==> config.mk <==
export PLATFORM = ihp-sg13g2
export DESIGN_NAME = assert_change_multi
export DESIGN_NICKNAME = d
export VERILOG_FILES = /design/src/rtl/assert_change_multi.sv
export SDC_FILE = /design/constraint.sdc
export NUM_CORES = 1
export LEC_CHECK = 0
export BUFFER_PORTS_ARGS = -buffer_cell sg13g2_buf_2
export CAP_MARGIN = 20
export CORE_ASPECT_RATIO = 0.9
export CORE_MARGIN = 35
export CORE_UTILIZATION = 53
export DETAILED_ROUTE_END_ITERATION = 16
export PLACE_DENSITY = 0.8
export SLEW_MARGIN = 20
export SYNTH_ARGS = -nofsm -noshare
export SYNTH_HDL_FRONTEND = slang
export SYNTH_SLANG_ARGS = --single-unit
export TNS_END_PERCENT = 100
==> constraint.sdc <==
create_clock -name clk -period 1.21 [get_ports clk]
set_input_delay 0.242 -clock clk [delete_from_list [all_inputs] [get_ports clk]]
set_output_delay 0.242 -clock clk [all_outputs]
set_load 0.01 [all_outputs]
==> src/rtl/assert_change_multi.sv <==
// assert_change_multi
//   Multi-channel "expression must change within a window" checker.
//   A per-channel start_event opens a window of num_cks cycles. The first
//   change of the channel's test_expr slice inside the window closes it and
//   is reported as early (before cycle min_cks) or as a pass. If nothing
//   changes by cycle num_cks, the window times out and fire_late is raised.
//   A start that arrives while the window is open is handled according to
//   action_on_new_start.
//
// Ports
//   clk            : clock, all logic on the rising edge
//   reset          : synchronous, active-high
//   start_event    : per-channel window trigger
//   test_expr      : channel c in bits [c*width +: width]
//   window         : per-channel window-open flag
//   fire_late      : one-cycle pulse, no change by the end of the window
//   fire_early     : one-cycle pulse, change before cycle min_cks
//   fire_new_start : one-cycle pulse, start while open (error mode only)
//   cover_pass     : one-cycle pulse, legal change observed
//   config_error   : constant 1 when a parameter is out of its legal range
//
// Per-channel states
//   state | meaning
//   IDLE  | window = 0, waiting for start_event
//   OPEN  | window = 1, k = elapsed window cycles (1..num_cks)

module assert_change_multi #(
    parameter int width               = 8,
    parameter int num_ch              = 2,
    parameter int num_cks             = 4,
    parameter int min_cks             = 1,
    parameter int action_on_new_start = 0
) (
    input  logic                    clk,
    input  logic                    reset,
    input  logic [num_ch-1:0]       start_event,
    input  logic [num_ch*width-1:0] test_expr,
    output logic [num_ch-1:0]       window,
    output logic [num_ch-1:0]       fire_late,
    output logic [num_ch-1:0]       fire_early,
    output logic [num_ch-1:0]       fire_new_start,
    output logic [num_ch-1:0]       cover_pass,
    output logic                    config_error
);

    localparam int KW = (num_cks < 1) ? 1 : $clog2(num_cks + 1);
    localparam logic [KW-1:0] K_ONE = KW'(1);
    localparam logic [KW-1:0] K_MIN = KW'(min_cks);
    localparam logic [KW-1:0] K_MAX = KW'(num_cks);

    localparam bit CFG_BAD = (width < 1) || (num_ch < 1) ||
                             (num_cks < 1) || (num_cks > 255) ||
                             (min_cks < 1) || (min_cks > num_cks) ||
                             (action_on_new_start < 0) ||
                             (action_on_new_start > 2);

    logic [num_ch-1:0]             win_q, win_d;
    logic [num_ch-1:0][KW-1:0]     k_q, k_d;
    logic [num_ch-1:0][width-1:0]  prev_q;
    logic [num_ch-1:0]             late_q, late_d;
    logic [num_ch-1:0]             early_q, early_d;
    logic [num_ch-1:0]             ns_q, ns_d;
    logic [num_ch-1:0]             pass_q, pass_d;
    logic [num_ch-1:0]             change;

    // State register. prev tracks test_expr even during reset so the first
    // window after reset never sees a stale value as a change.
    always_ff @(posedge clk) begin
        prev_q <= test_expr;
        if (reset) begin
            win_q   <= '0;
            k_q     <= '0;
            late_q  <= '0;
            early_q <= '0;
            ns_q    <= '0;
            pass_q  <= '0;
        end else begin
            win_q   <= win_d;
            k_q     <= k_d;
            late_q  <= late_d;
            early_q <= early_d;
            ns_q    <= ns_d;
            pass_q  <= pass_d;
        end
    end

    // Next state. Priority inside OPEN: change, then mode-1 restart, then
    // timeout, then mode-2 new-start report. A window that is closing (by
    // change or timeout) never also reports a new start, which keeps the
    // per-channel pulses mutually exclusive.
    always_comb begin
        win_d   = win_q;
        k_d     = k_q;
        late_d  = '0;
        early_d = '0;
        ns_d    = '0;
        pass_d  = '0;
        change  = '0;
        for (int c = 0; c < num_ch; c++) begin
            change[c] = win_q[c] && (test_expr[c*width +: width] != prev_q[c]);
            if (!win_q[c]) begin
                if (start_event[c]) begin
                    win_d[c] = 1'b1;
                    k_d[c]   = K_ONE;
                end
            end else if (change[c]) begin
                if (k_q[c] < K_MIN) begin
                    early_d[c] = 1'b1;
                end else begin
                    pass_d[c] = 1'b1;
                end
                win_d[c] = 1'b0;
                k_d[c]   = '0;
            end else if (start_event[c] && (action_on_new_start == 1)) begin
                k_d[c] = K_ONE;
            end else if (k_q[c] >= K_MAX) begin
                late_d[c] = 1'b1;
                win_d[c]  = 1'b0;
                k_d[c]    = '0;
            end else begin
                k_d[c] = k_q[c] + K_ONE;
                if (start_event[c] && (action_on_new_start == 2)) begin
                    ns_d[c] = 1'b1;
                end
            end
        end
    end

    // Outputs come straight from registers.
    always_comb begin
        window         = win_q;
        fire_late      = late_q;
        fire_early     = early_q;
        fire_new_start = ns_q;
        cover_pass     = pass_q;
    end

    assign config_error = CFG_BAD;

endmodule

==> results by group, run 1 <==
Status
  – Status: completed

Flow run
  – Maxcap violations: 0

Worst setup path
  – Critical path arrival: 1.07 ns
  – Worst Setup End Kind: register
  – CP max-delay cell: nor4_2
  – Critical path startpoint category: register
  – Worst-path cell chain: xor2_1 -> nor4_2 -> nand4_1 -> a21oi_1
  – Setup CP Type: register to register
  – Critical path required time: 1.30 ns
  – Critical Path Max Stage Delay: 0.30 ns
  – Worst R2R Setup Slack: 0.23 ns
  – Critical-path maximum fanout: 7

Die
  – Core area: 3946 um^2
  – Die X: 139.9 um
  – I/O pin total: 31
  – Num rows: 15
  – Starting Density: 58.99%
  – N_taps: 0
  – Die area: 18580 um^2
  – Die height: 132.9 um

Cells and area
  – Fill cell count: 180
  – Storage cell area: 1470 um^2
  – # diodes: 0
  – Commonest cells after routing, fill and taps aside: dfrbpq_1 (30), tiehi (30), buf_2 (27), xor2_1 (16), nand3_1 (11)
  – Area of the multi-input gates: 783.8 um^2
  – Final nets: 202
  – Layout cell share with drive strength beyond 1: 21.98%
  – Area grow syn2layout: 26.27%

Synth
  – Synth top area cells: dfrbpq_1 (63%), xor2_1 (10%), nand3_1 (4.3%)
  – Area share of the largest cell type after synthesis: 63.13%
  – Synthesized area: 2328 um^2
  – Synth unique cells: 20
  – Syn Area/Cell: 20.60 um^2
  – YS warnings: 1
  – Sequential element share of the synthesized area: 63.13%
  – Area leader, netlist: dfrbpq_1
  – Mapped Cells: 113
  – Register bit count reported by yosys: 30

STA
  – Slew @ Worst Pin: 0.3001 ns
  – Hold Slack: 0.1226 ns
  – Slew Viols, Final: 0
  – Shortest period the worst path allows: 0.9775 ns
  – Hold Fails Final Rpt: 0
  – Max-fanout violation count: 0
  – Final period utilization: 80.79%
  – Final setup viols: 0
  – Slew Limit Headroom: 88.03%
  – RSZ-0062 raised after global routing: false
  – Clock skew: 0.002673 ns
  – Setup TNS Final: 0 ns
  – Fmax: 1023 MHz

Global route
  – First-pass GRT wire length: 6235 um
  – Largest net degree at the start of global routing: 9
  – Initial antenna violation count: 0
  – Tot GR Track Use: 3.196%
  – Grt ovf: 0
  – Vias in the first global route: 943

Place
  – PortBufs: 27
  – Post-DP HPWL: 3461 um
  – Placer Congestion: 0.4980

Drt
  – Residual DRC: 0
  – Antenna-violating nets left: 0
  – DR iter-0 viols: 29
  – First-pass DRT Iterations: 4
  – Drt total wl: 4256 um
  – Via/cell ratio: 5.093
  – Metal3 routed WL: 1841 um
  – Wire per inst: 23.38 um
  – Routed via count: 927
  – Metal4 routed WL: 86 um
  – WL Metal2: 2329 um

CTS
  – CTS Buffer Depth: 2
  – TritonCTS sink count: 30
  – Clk slew on worst S/H paths: 0.04 ns
  – Num CTS Buffers: 9
  – Postcts setup bufs: 0
  – CTS tree: done
  – H-tree Lvls: 3
  – Hold-fix buffers, CTS: 0
  – Root Buffer: buf_4
  – Clk Latency, worst-skew pair: 0.22 ns
  – CTS resizes: 0

Hold path
  – Worst Hold Class: input pin to register

Power and ir drop
  – PD cells: 678.1 nW/um^2
  – Worst IR Drop VDD: 0.002501 V
  – Leakage: 78.47 nW
cell families (layout without fill, tap and decap cells):
group / Yosys count / in the layout / share of synthesized area [%]
AOI/OAI and AO/OA: 9 / 9 / 3.507
xor gates and xnor gates: 16 / 16 / 9.977
and+or+nand+nor: 46 / 46 / 20.19
DFF: 30 / 30 / 63.13
other: 2 / 33 / 0.6235
buffers and inverters: 10 / 48 / 2.572
flip-flops by register name (all words and copies together), names as in the netlist:
signal and count:
cover_pass 2, fire_early 2, fire_late 2, k_q 6, prev_q 16, window 2
worst paths after layout:
kind	start	end	depth (start not counted)
setup / recovery	prev_q[3]$_DFF_P_	k_q[2]$_SDFFE_PP0P_	4
hold / removal	test_expr[11]	prev_q[11]$_DFF_P_	1
setup reg to reg	prev_q[3]$_DFF_P_	k_q[2]$_SDFFE_PP0P_	4
hold reg to reg	window[1]$_SDFF_PP0_	fire_late[1]$_SDFF_PP0_	2
layout make-up:
type	instances	share of cell area, %
Multi-Input combinational cell	71	26.67
Sequential cell	30	50.00
Timing Repair Buffer	30	9.074
Clock buffer	9	4.444
Tie cell	33	8.148
Clock inverter	2	0.3704
Inverter	7	1.296
through the flow:
step | util, % | setup WS [ns] | instance area (um^2) | instances | total power, mW
global placement | 70.90 | 0.1364 | 2798 | 171 | 1.497
floorplan | - | 0.2193 | 2553 | 144 | 1.455
global route | 74.48 | 0.1590 | 2939 | 182 | 2.055
CTS | 74.48 | 0.2206 | 2939 | 182 | 2.006
detailed placement | 70.90 | 0.09969 | 2798 | 171 | 1.504
finish | 74.48 | 0.2325 | 2939 | 182 | 1.993
cells in the mapped netlist:
| cell type | n |
|---|---|
| o21ai_1 | 3 |
| tiehi | 1 |
| or2_1 | 2 |
| xor2_1 | 16 |
| nand4_1 | 4 |
| nand2b_1 | 2 |
| nor4_1 | 3 |
| dfrbpq_1 | 30 |
| and4_1 | 1 |
| tielo | 1 |
| a21oi_1 | 6 |
| nor2_1 | 2 |
| nor3_1 | 4 |
| nor2b_1 | 3 |
| inv_1 | 7 |
| nand3_1 | 11 |
| and2_1 | 3 |
| nor4_2 | 4 |
| buf_1 | 3 |
| nand2_1 | 7 |
critical path: cells and delay by family, from the launching register on:
kind,cells,cell delay (ns)
AOI/OAI and AO/OA,1,0.10
and+or+nand+nor,2,0.47
xor gates and xnor gates,1,0.11
DFF,1,0.18
report_power, final:
group          total, mW  switching [mW]  internal, mW
Sequential          1.38          0.0147          1.36
Combinational      0.117          0.0663        0.0509
Clock              0.499           0.223         0.276
routing by layer:
metal   vias up  share of wire [%]  global-route usage [%]
Metal4        0                2.0                       0
Metal5        -                  0                       0
Metal3       23                 43                   5.115
Metal1      509                  -                       -
Metal2      395                 55                   7.963
No activity file was read; power rests on OpenSTA's default activity.
==> run 2: changes to the inputs <==
CORE_UTILIZATION = 48   (was 53)
PLACE_DENSITY = 0.77   (was 0.8)
clock period = 0.8 ns   (was 1.21 ns; I/O delays follow)
==> run 2 against run 1 <==
  * Clock skew is 0.0016 ns higher
  * Wire length hardly changed
  * Clock-buffer cell count stayed put
  * Worst setup slack worse by 0.38 ns
  * Fmax is 2.7% higher
  * Clock power is 52% higher
  * Sequential power is 51% higher
  * Non-clock buffer count is 11 higher
  * Worst hold slack worse by 0.079 ns
  * Global-route usage is 0.091 points lower
  * Final area is 5.1% higher
  * The run now ends with setup timing unresolved
  * Final cell count is 6.0% higher
==> results by group, run 2 (same netlist as run 1, synthesis figures left out) <==
Drt
  – WL Metal2: 2338 um
  – Routed via count: 966
  – Drt total wl: 4255 um
  – Residual DRC: 0
  – DR iter-0 viols: 50
  – Antenna-violating nets left: 0
  – Metal4 routed WL: 120 um
  – Via/cell ratio: 5.005
  – First-pass DRT Iterations: 4
  – Metal3 routed WL: 1796 um
  – Wire per inst: 22.05 um

CTS
  – Num CTS Buffers: 9
  – Clk Latency, worst-skew pair: 0.21 ns
  – Clk slew on worst S/H paths: 0.04 ns
  – Root Buffer: buf_4
  – TritonCTS sink count: 30
  – H-tree Lvls: 3
  – CTS Buffer Depth: 2
  – Hold-fix buffers, CTS: 0
  – CTS tree: done

Status
  – Violated checks: setup timing
  – Status: complete, but fails checks

Die
  – Starting Density: 52.75%
  – Core area: 4413 um^2
  – I/O pin total: 31
  – Num rows: 16
  – N_taps: 0
  – Die area: 19510 um^2
  – Die X: 143.4 um
  – Die height: 136.1 um

STA
  – Setup TNS Final: -1.493 ns
  – Shortest period the worst path allows: 0.9518 ns
  – Slew @ Worst Pin: 0.1560 ns
  – Clock skew: 0.004307 ns
  – Hold Fails Final Rpt: 0
  – Max-fanout violation count: 0
  – Final worst setup slack: -0.1518 ns
  – Slew Viols, Final: 0
  – Final period utilization: 119.0%
  – Fmax: 1051 MHz
  – Slew Limit Headroom: 93.78%
  – RSZ-0062 raised after global routing: true
  – Final setup viols: 14

Worst setup path
  – Critical path required time: 0.88 ns
  – Worst Setup End Kind: register
  – Setup CP Type: register to register
  – CP max-delay cell: dfrbpq_1
  – Critical-path maximum fanout: 2
  – Critical path startpoint category: register
  – Worst-path cell chain: xor2_1 -> nor4_2 -> nand4_1 -> buf_2 -> o21ai_1
  – Critical path arrival: 1.04 ns
  – Critical Path Max Stage Delay: 0.18 ns

Hold path
  – Worst Hold Class: input pin to register

Power and ir drop
  – PD cells: 982.9 nW/um^2
  – Leakage: 104.2 nW
  – Worst IR Drop VDD: 0.01253 V

Global route
  – Initial antenna violation count: 0
  – Tot GR Track Use: 3.105%
  – Grt ovf: 0
  – Vias in the first global route: 1002
  – First-pass GRT wire length: 6328 um
  – Largest net degree at the start of global routing: 9

Cells and area
  – Finished Core Util: 70.02%
  – Max reg flops: 16
  – Biggest register: prev_q
  – Largest regs: prev_q: 16 flops, k_q: 6 flops
  – Most common cell after layout, fill and taps aside: buf_2
  – Area grow syn2layout: 32.74%
  – # diodes: 0
  – Final Instance Count excl. Fillers: 193
  – Layout cell share with drive strength beyond 1: 29.02%
  – Commonest cells after routing, fill and taps aside: buf_2 (33), tiehi (30), dfrbpq_1 (29), xor2_1 (16), nand3_1 (11)
  – Final nets: 213

Flow run
  – Maxcap violations: 0

Place
  – Post-DP HPWL: 3264 um
  – Setup Slack @ Placement: -0.2055 ns
  – Placer Congestion: 0.5170
  – PortBufs: 27
  – Placed Cells: 176
[run 2: cell count changes in the layout (fill, tap and decap cells not counted), sizes merged]
cell | previous run | this run
buf | 39 | 50
[run 2: final cells by class]
cell class	count	area (um^2)
sequential	30	1471
clock inverter	2	10.89
fill	190	1323
clock buffer	9	130.6
timing repair buffer	41	373.8
inverter	7	38.10
multi-input combinational	71	825.5
tie	33	239.5
[run 2: metrics by stage]
stage          power [mW]  hold slack [ns]  instance area (um^2)
6_report            3.037          0.04356                  3090
3_5_place_dp        2.279           0.2646                  2843
4_1_cts             3.045          0.03445                  3025
3_3_place_gp        2.271           0.2617                  2843
5_1_grt             3.137          0.02353                  3090
2_1_floorplan       2.202           0.1922                  2556
[run 2: path summary, 6_finish.rpt]
| kind | from | depth (start not counted) | endpoint | slack, ns |
|---|---|---|---|---|
| worst max-delay path | prev_q[10]$_DFF_P_ | 5 | k_q[5]$_SDFFE_PP0P_ | -0.15 |
| worst min-delay path | test_expr[12] | 1 | prev_q[12]$_DFF_P_ | 0.04 |
| worst max register to register | prev_q[10]$_DFF_P_ | 5 | k_q[5]$_SDFFE_PP0P_ | -0.15 |
| worst min register to register | k_q[5]$_SDFFE_PP0P_ | 2 | k_q[5]$_SDFFE_PP0P_ | 0.34 |
[run 2: metal layers]
metal | global-route usage, % | share of wire [%]
Metal2 | 7.773 | 55
Metal3 | 4.944 | 42
Metal4 | 0 | 2.8
Metal5 | 0 | 0
[run 2: power by group]
group | internal [mW] | total [mW] | switching (mW)
Sequential | 2.06 | 2.08 | 0.0196
Combinational | 0.0914 | 0.200 | 0.109
Clock | 0.417 | 0.756 | 0.338
[run 2: repair_timing]
item                                    CTS  global route
endpoints found under the setup margin   14            15
gates resized for setup                   2            10
setup buffers                             4             2
pin swaps                                 1            11
gates cloned                              0             0
[run 2: worst max-delay path: cells and delay by family, from the launching register on]
family / cells / cell delay, ns
XOR/XNOR: 1 / 0.10
AO/OA/AOI/OAI: 1 / 0.07
AND/OR/NAND/NOR: 2 / 0.35
buffers and inverters: 1 / 0.13
flip-flops: 1 / 0.18
==> run 3: changes to the inputs <==
--- a/config.mk
+++ b/config.mk
@@ -12,2 +12,3 @@
 export CORE_UTILIZATION = 48
+export CTS_CLUSTER_DIAMETER = 40
 export DETAILED_ROUTE_END_ITERATION = 16
--- a/constraint.sdc
+++ b/constraint.sdc
@@ -3,2 +3,2 @@
 set_output_delay 0.16 -clock clk [all_outputs]
-set_load 0.01 [all_outputs]
+set_load 0.1 [all_outputs]
==> run 3 against run 2 <==
  * The run still ends with setup timing unresolved
  * Critical path depth unchanged
  * Sequential share of layout area increased by 0.34 points
  * Via count decreased by 3.1%
  * Largest cell class unchanged
  * Combinational power increased by 26%
  * Fmax increased by 3.4%
  * Worst hold slack got worse by 0.00096 ns
  * Worst setup slack improved by 0.031 ns
  * Final area decreased by 0.59%
  * Final cell count decreased by 1.0%
  * Clock power increased by 9.4%
  * Sequential cell count unchanged
==> results by group, run 3 (same netlist as run 1, synthesis figures left out) <==
Die
  – Core area: 4413 um^2
  – Num rows: 16
  – Die height: 136.1 um
  – I/O pin total: 31
  – Starting Density: 52.75%
  – Die X: 143.4 um
  – Die area: 19510 um^2
  – N_taps: 0

CTS
  – H-tree Lvls: 3
  – Num CTS Buffers: 9
  – Root Buffer: buf_4
  – Clk slew on worst S/H paths: 0.04 ns
  – TritonCTS sink count: 30
  – Clk Latency, worst-skew pair: 0.21 ns
  – CTS tree: done
  – CTS Buffer Depth: 2
  – Hold-fix buffers, CTS: 0

Hold path
  – Worst Hold Class: input pin to register

Worst setup path
  – Reg2Reg Depth: 5
  – Setup CP Type: register to register
  – Crit path from: prev_q[12]$_DFF_P_
  – Critical path startpoint category: register
  – Worst R2R Setup Slack: -0.12 ns
  – Critical path required time: 0.88 ns
  – CP Capture Point: k_q[3]$_SDFFE_PP0P_
  – Critical path arrival: 1.00 ns
  – Reg-to-Reg Start: prev_q[12]$_DFF_P_
  – R2r endpoint: k_q[3]$_SDFFE_PP0P_
  – Critical-path maximum fanout: 3
  – Worst Setup End Kind: register

Drt
  – DR iter-0 viols: 53
  – Wire per inst: 22.54 um
  – Via/cell ratio: 4.901
  – First-pass DRT Iterations: 4
  – Routed via count: 936
  – Drt total wl: 4306 um
  – Residual DRC: 0
  – Antenna-violating nets left: 0

Global route
  – Tot GR Track Use: 3.115%
  – First-pass GRT wire length: 6357 um
  – Initial antenna violation count: 0
  – Largest net degree at the start of global routing: 9
  – Grt ovf: 0
  – Vias in the first global route: 985

STA
  – Fmax: 1086 MHz
  – Max-fanout violation count: 0
  – Slew Viols, Final: 0
  – Final worst setup slack: -0.1206 ns
  – Setup TNS Final: -1.108 ns
  – Slew @ Worst Pin: 0.2202 ns
  – Clock skew: 0.004512 ns
  – Final period utilization: 115.1%
  – Final setup viols: 14
  – RSZ-0062 raised after global routing: true
  – Hold Fails Final Rpt: 0
  – Slew Limit Headroom: 91.22%
  – Shortest period the worst path allows: 0.9206 ns
  – Hold Slack: 0.04260 ns

Cells and area
  – # diodes: 0
  – Max reg flops: 16
  – Layout cell share with drive strength beyond 1: 28.80%
  – Fill cell count: 208
  – Design area: 3072 um^2
  – Biggest register: prev_q
  – Area grow syn2layout: 31.96%
  – Commonest cells after routing, fill and taps aside: tiehi (30), buf_2 (30), dfrbpq_1 (28), xor2_1 (16), buf_4 (12)
  – Largest regs: prev_q: 16 flops, k_q: 6 flops
  – Area of the multi-input gates: 820.1 um^2
  – Final nets: 207
  – Final Instance Count excl. Fillers: 191
  – Storage cell area: 1473 um^2

Place
  – Area after DPL: 2832 um^2
  – Placed Cells: 174
  – Placer Congestion: 0.4924
  – Post-DP HPWL: 3304 um
  – PortBufs: 27
  – Setup Slack @ Placement: -0.1997 ns

Status
  – Status: complete, but fails checks
  – Violated checks: setup timing

Power and ir drop
  – Leakage: 99.44 nW
  – Worst IR Drop VDD: 0.01470 V
  – PD cells: 1029 nW/um^2

Flow run
  – Maxcap violations: 0
## run 3: cell count changes in the layout (fill, tap and decap cells not counted)
cell	previous run	this run
buf_2	33	30
buf_4	9	12
a21oi_1	3	4
a21oi_2	3	2
buf_1	7	6
buf_8	1	0
dfrbpq_1	29	28
dfrbpq_2	1	2
## run 3: where the power goes
group | internal, mW | switching, mW
registers | 2.06 | 0.0208
logic | 0.0875 | 0.164
clock network | 0.474 | 0.354
## run 3: timing repair
action,in CTS,in global routing
endpoints found under the setup margin,16,14
gates resized for setup,7,4
setup buffers,1,1
pin swaps,6,10
## run 3: area by class of cell
type	instances	share of cell area, %
sequential	30	47.96
multi-input combinational	71	26.70
tie	33	7.797
timing repair buffer	35	10.75
inverter	7	1.240
clock buffer	13	5.198
clock inverter	2	0.3544
## run 3: layer usage
| layer | global-route usage (%) | routed length, um | up-vias |
|---|---|---|---|
| Metal5 | 0 | 0 | - |
| Metal1 | - | - | 526 |
| Metal3 | 4.593 | 1679 | 20 |
| Metal2 | 8.263 | 2521 | 390 |
| Metal4 | 0 | 105 | 0 |
## run 3: worst min-delay path by stage
stage             startpoint            endpoint  slack (ns)  depth (start not counted)
2_1_floorplan   test_expr[0]   prev_q[0]$_DFF_P_        0.19                          0
3_3_place_gp   test_expr[11]  prev_q[11]$_DFF_P_        0.26                          1
3_5_place_dp    test_expr[4]   prev_q[4]$_DFF_P_        0.26                          1
4_1_cts         test_expr[4]   prev_q[4]$_DFF_P_        0.04                          1
5_1_grt         test_expr[4]   prev_q[4]$_DFF_P_        0.02                          1
6_report        test_expr[4]   prev_q[4]$_DFF_P_        0.04                          1
## run 3: worst max-delay path, cell delays in order (launching register included)
cell and delay (ns):
dfrbpq_1 0.18, xor2_1 0.11, nor4_2 0.17, nand4_1 0.14, buf_2 0.12, o21ai_1 0.08
## run 3: through the flow
stage | power [mW] | utilization, %
after floorplan | 2.262 | -
after global placement | 2.330 | 64.19
after detailed placement | 2.338 | 64.19
after CTS | 3.174 | 68.96
after global routing | 3.267 | 69.61
final | 3.162 | 69.61
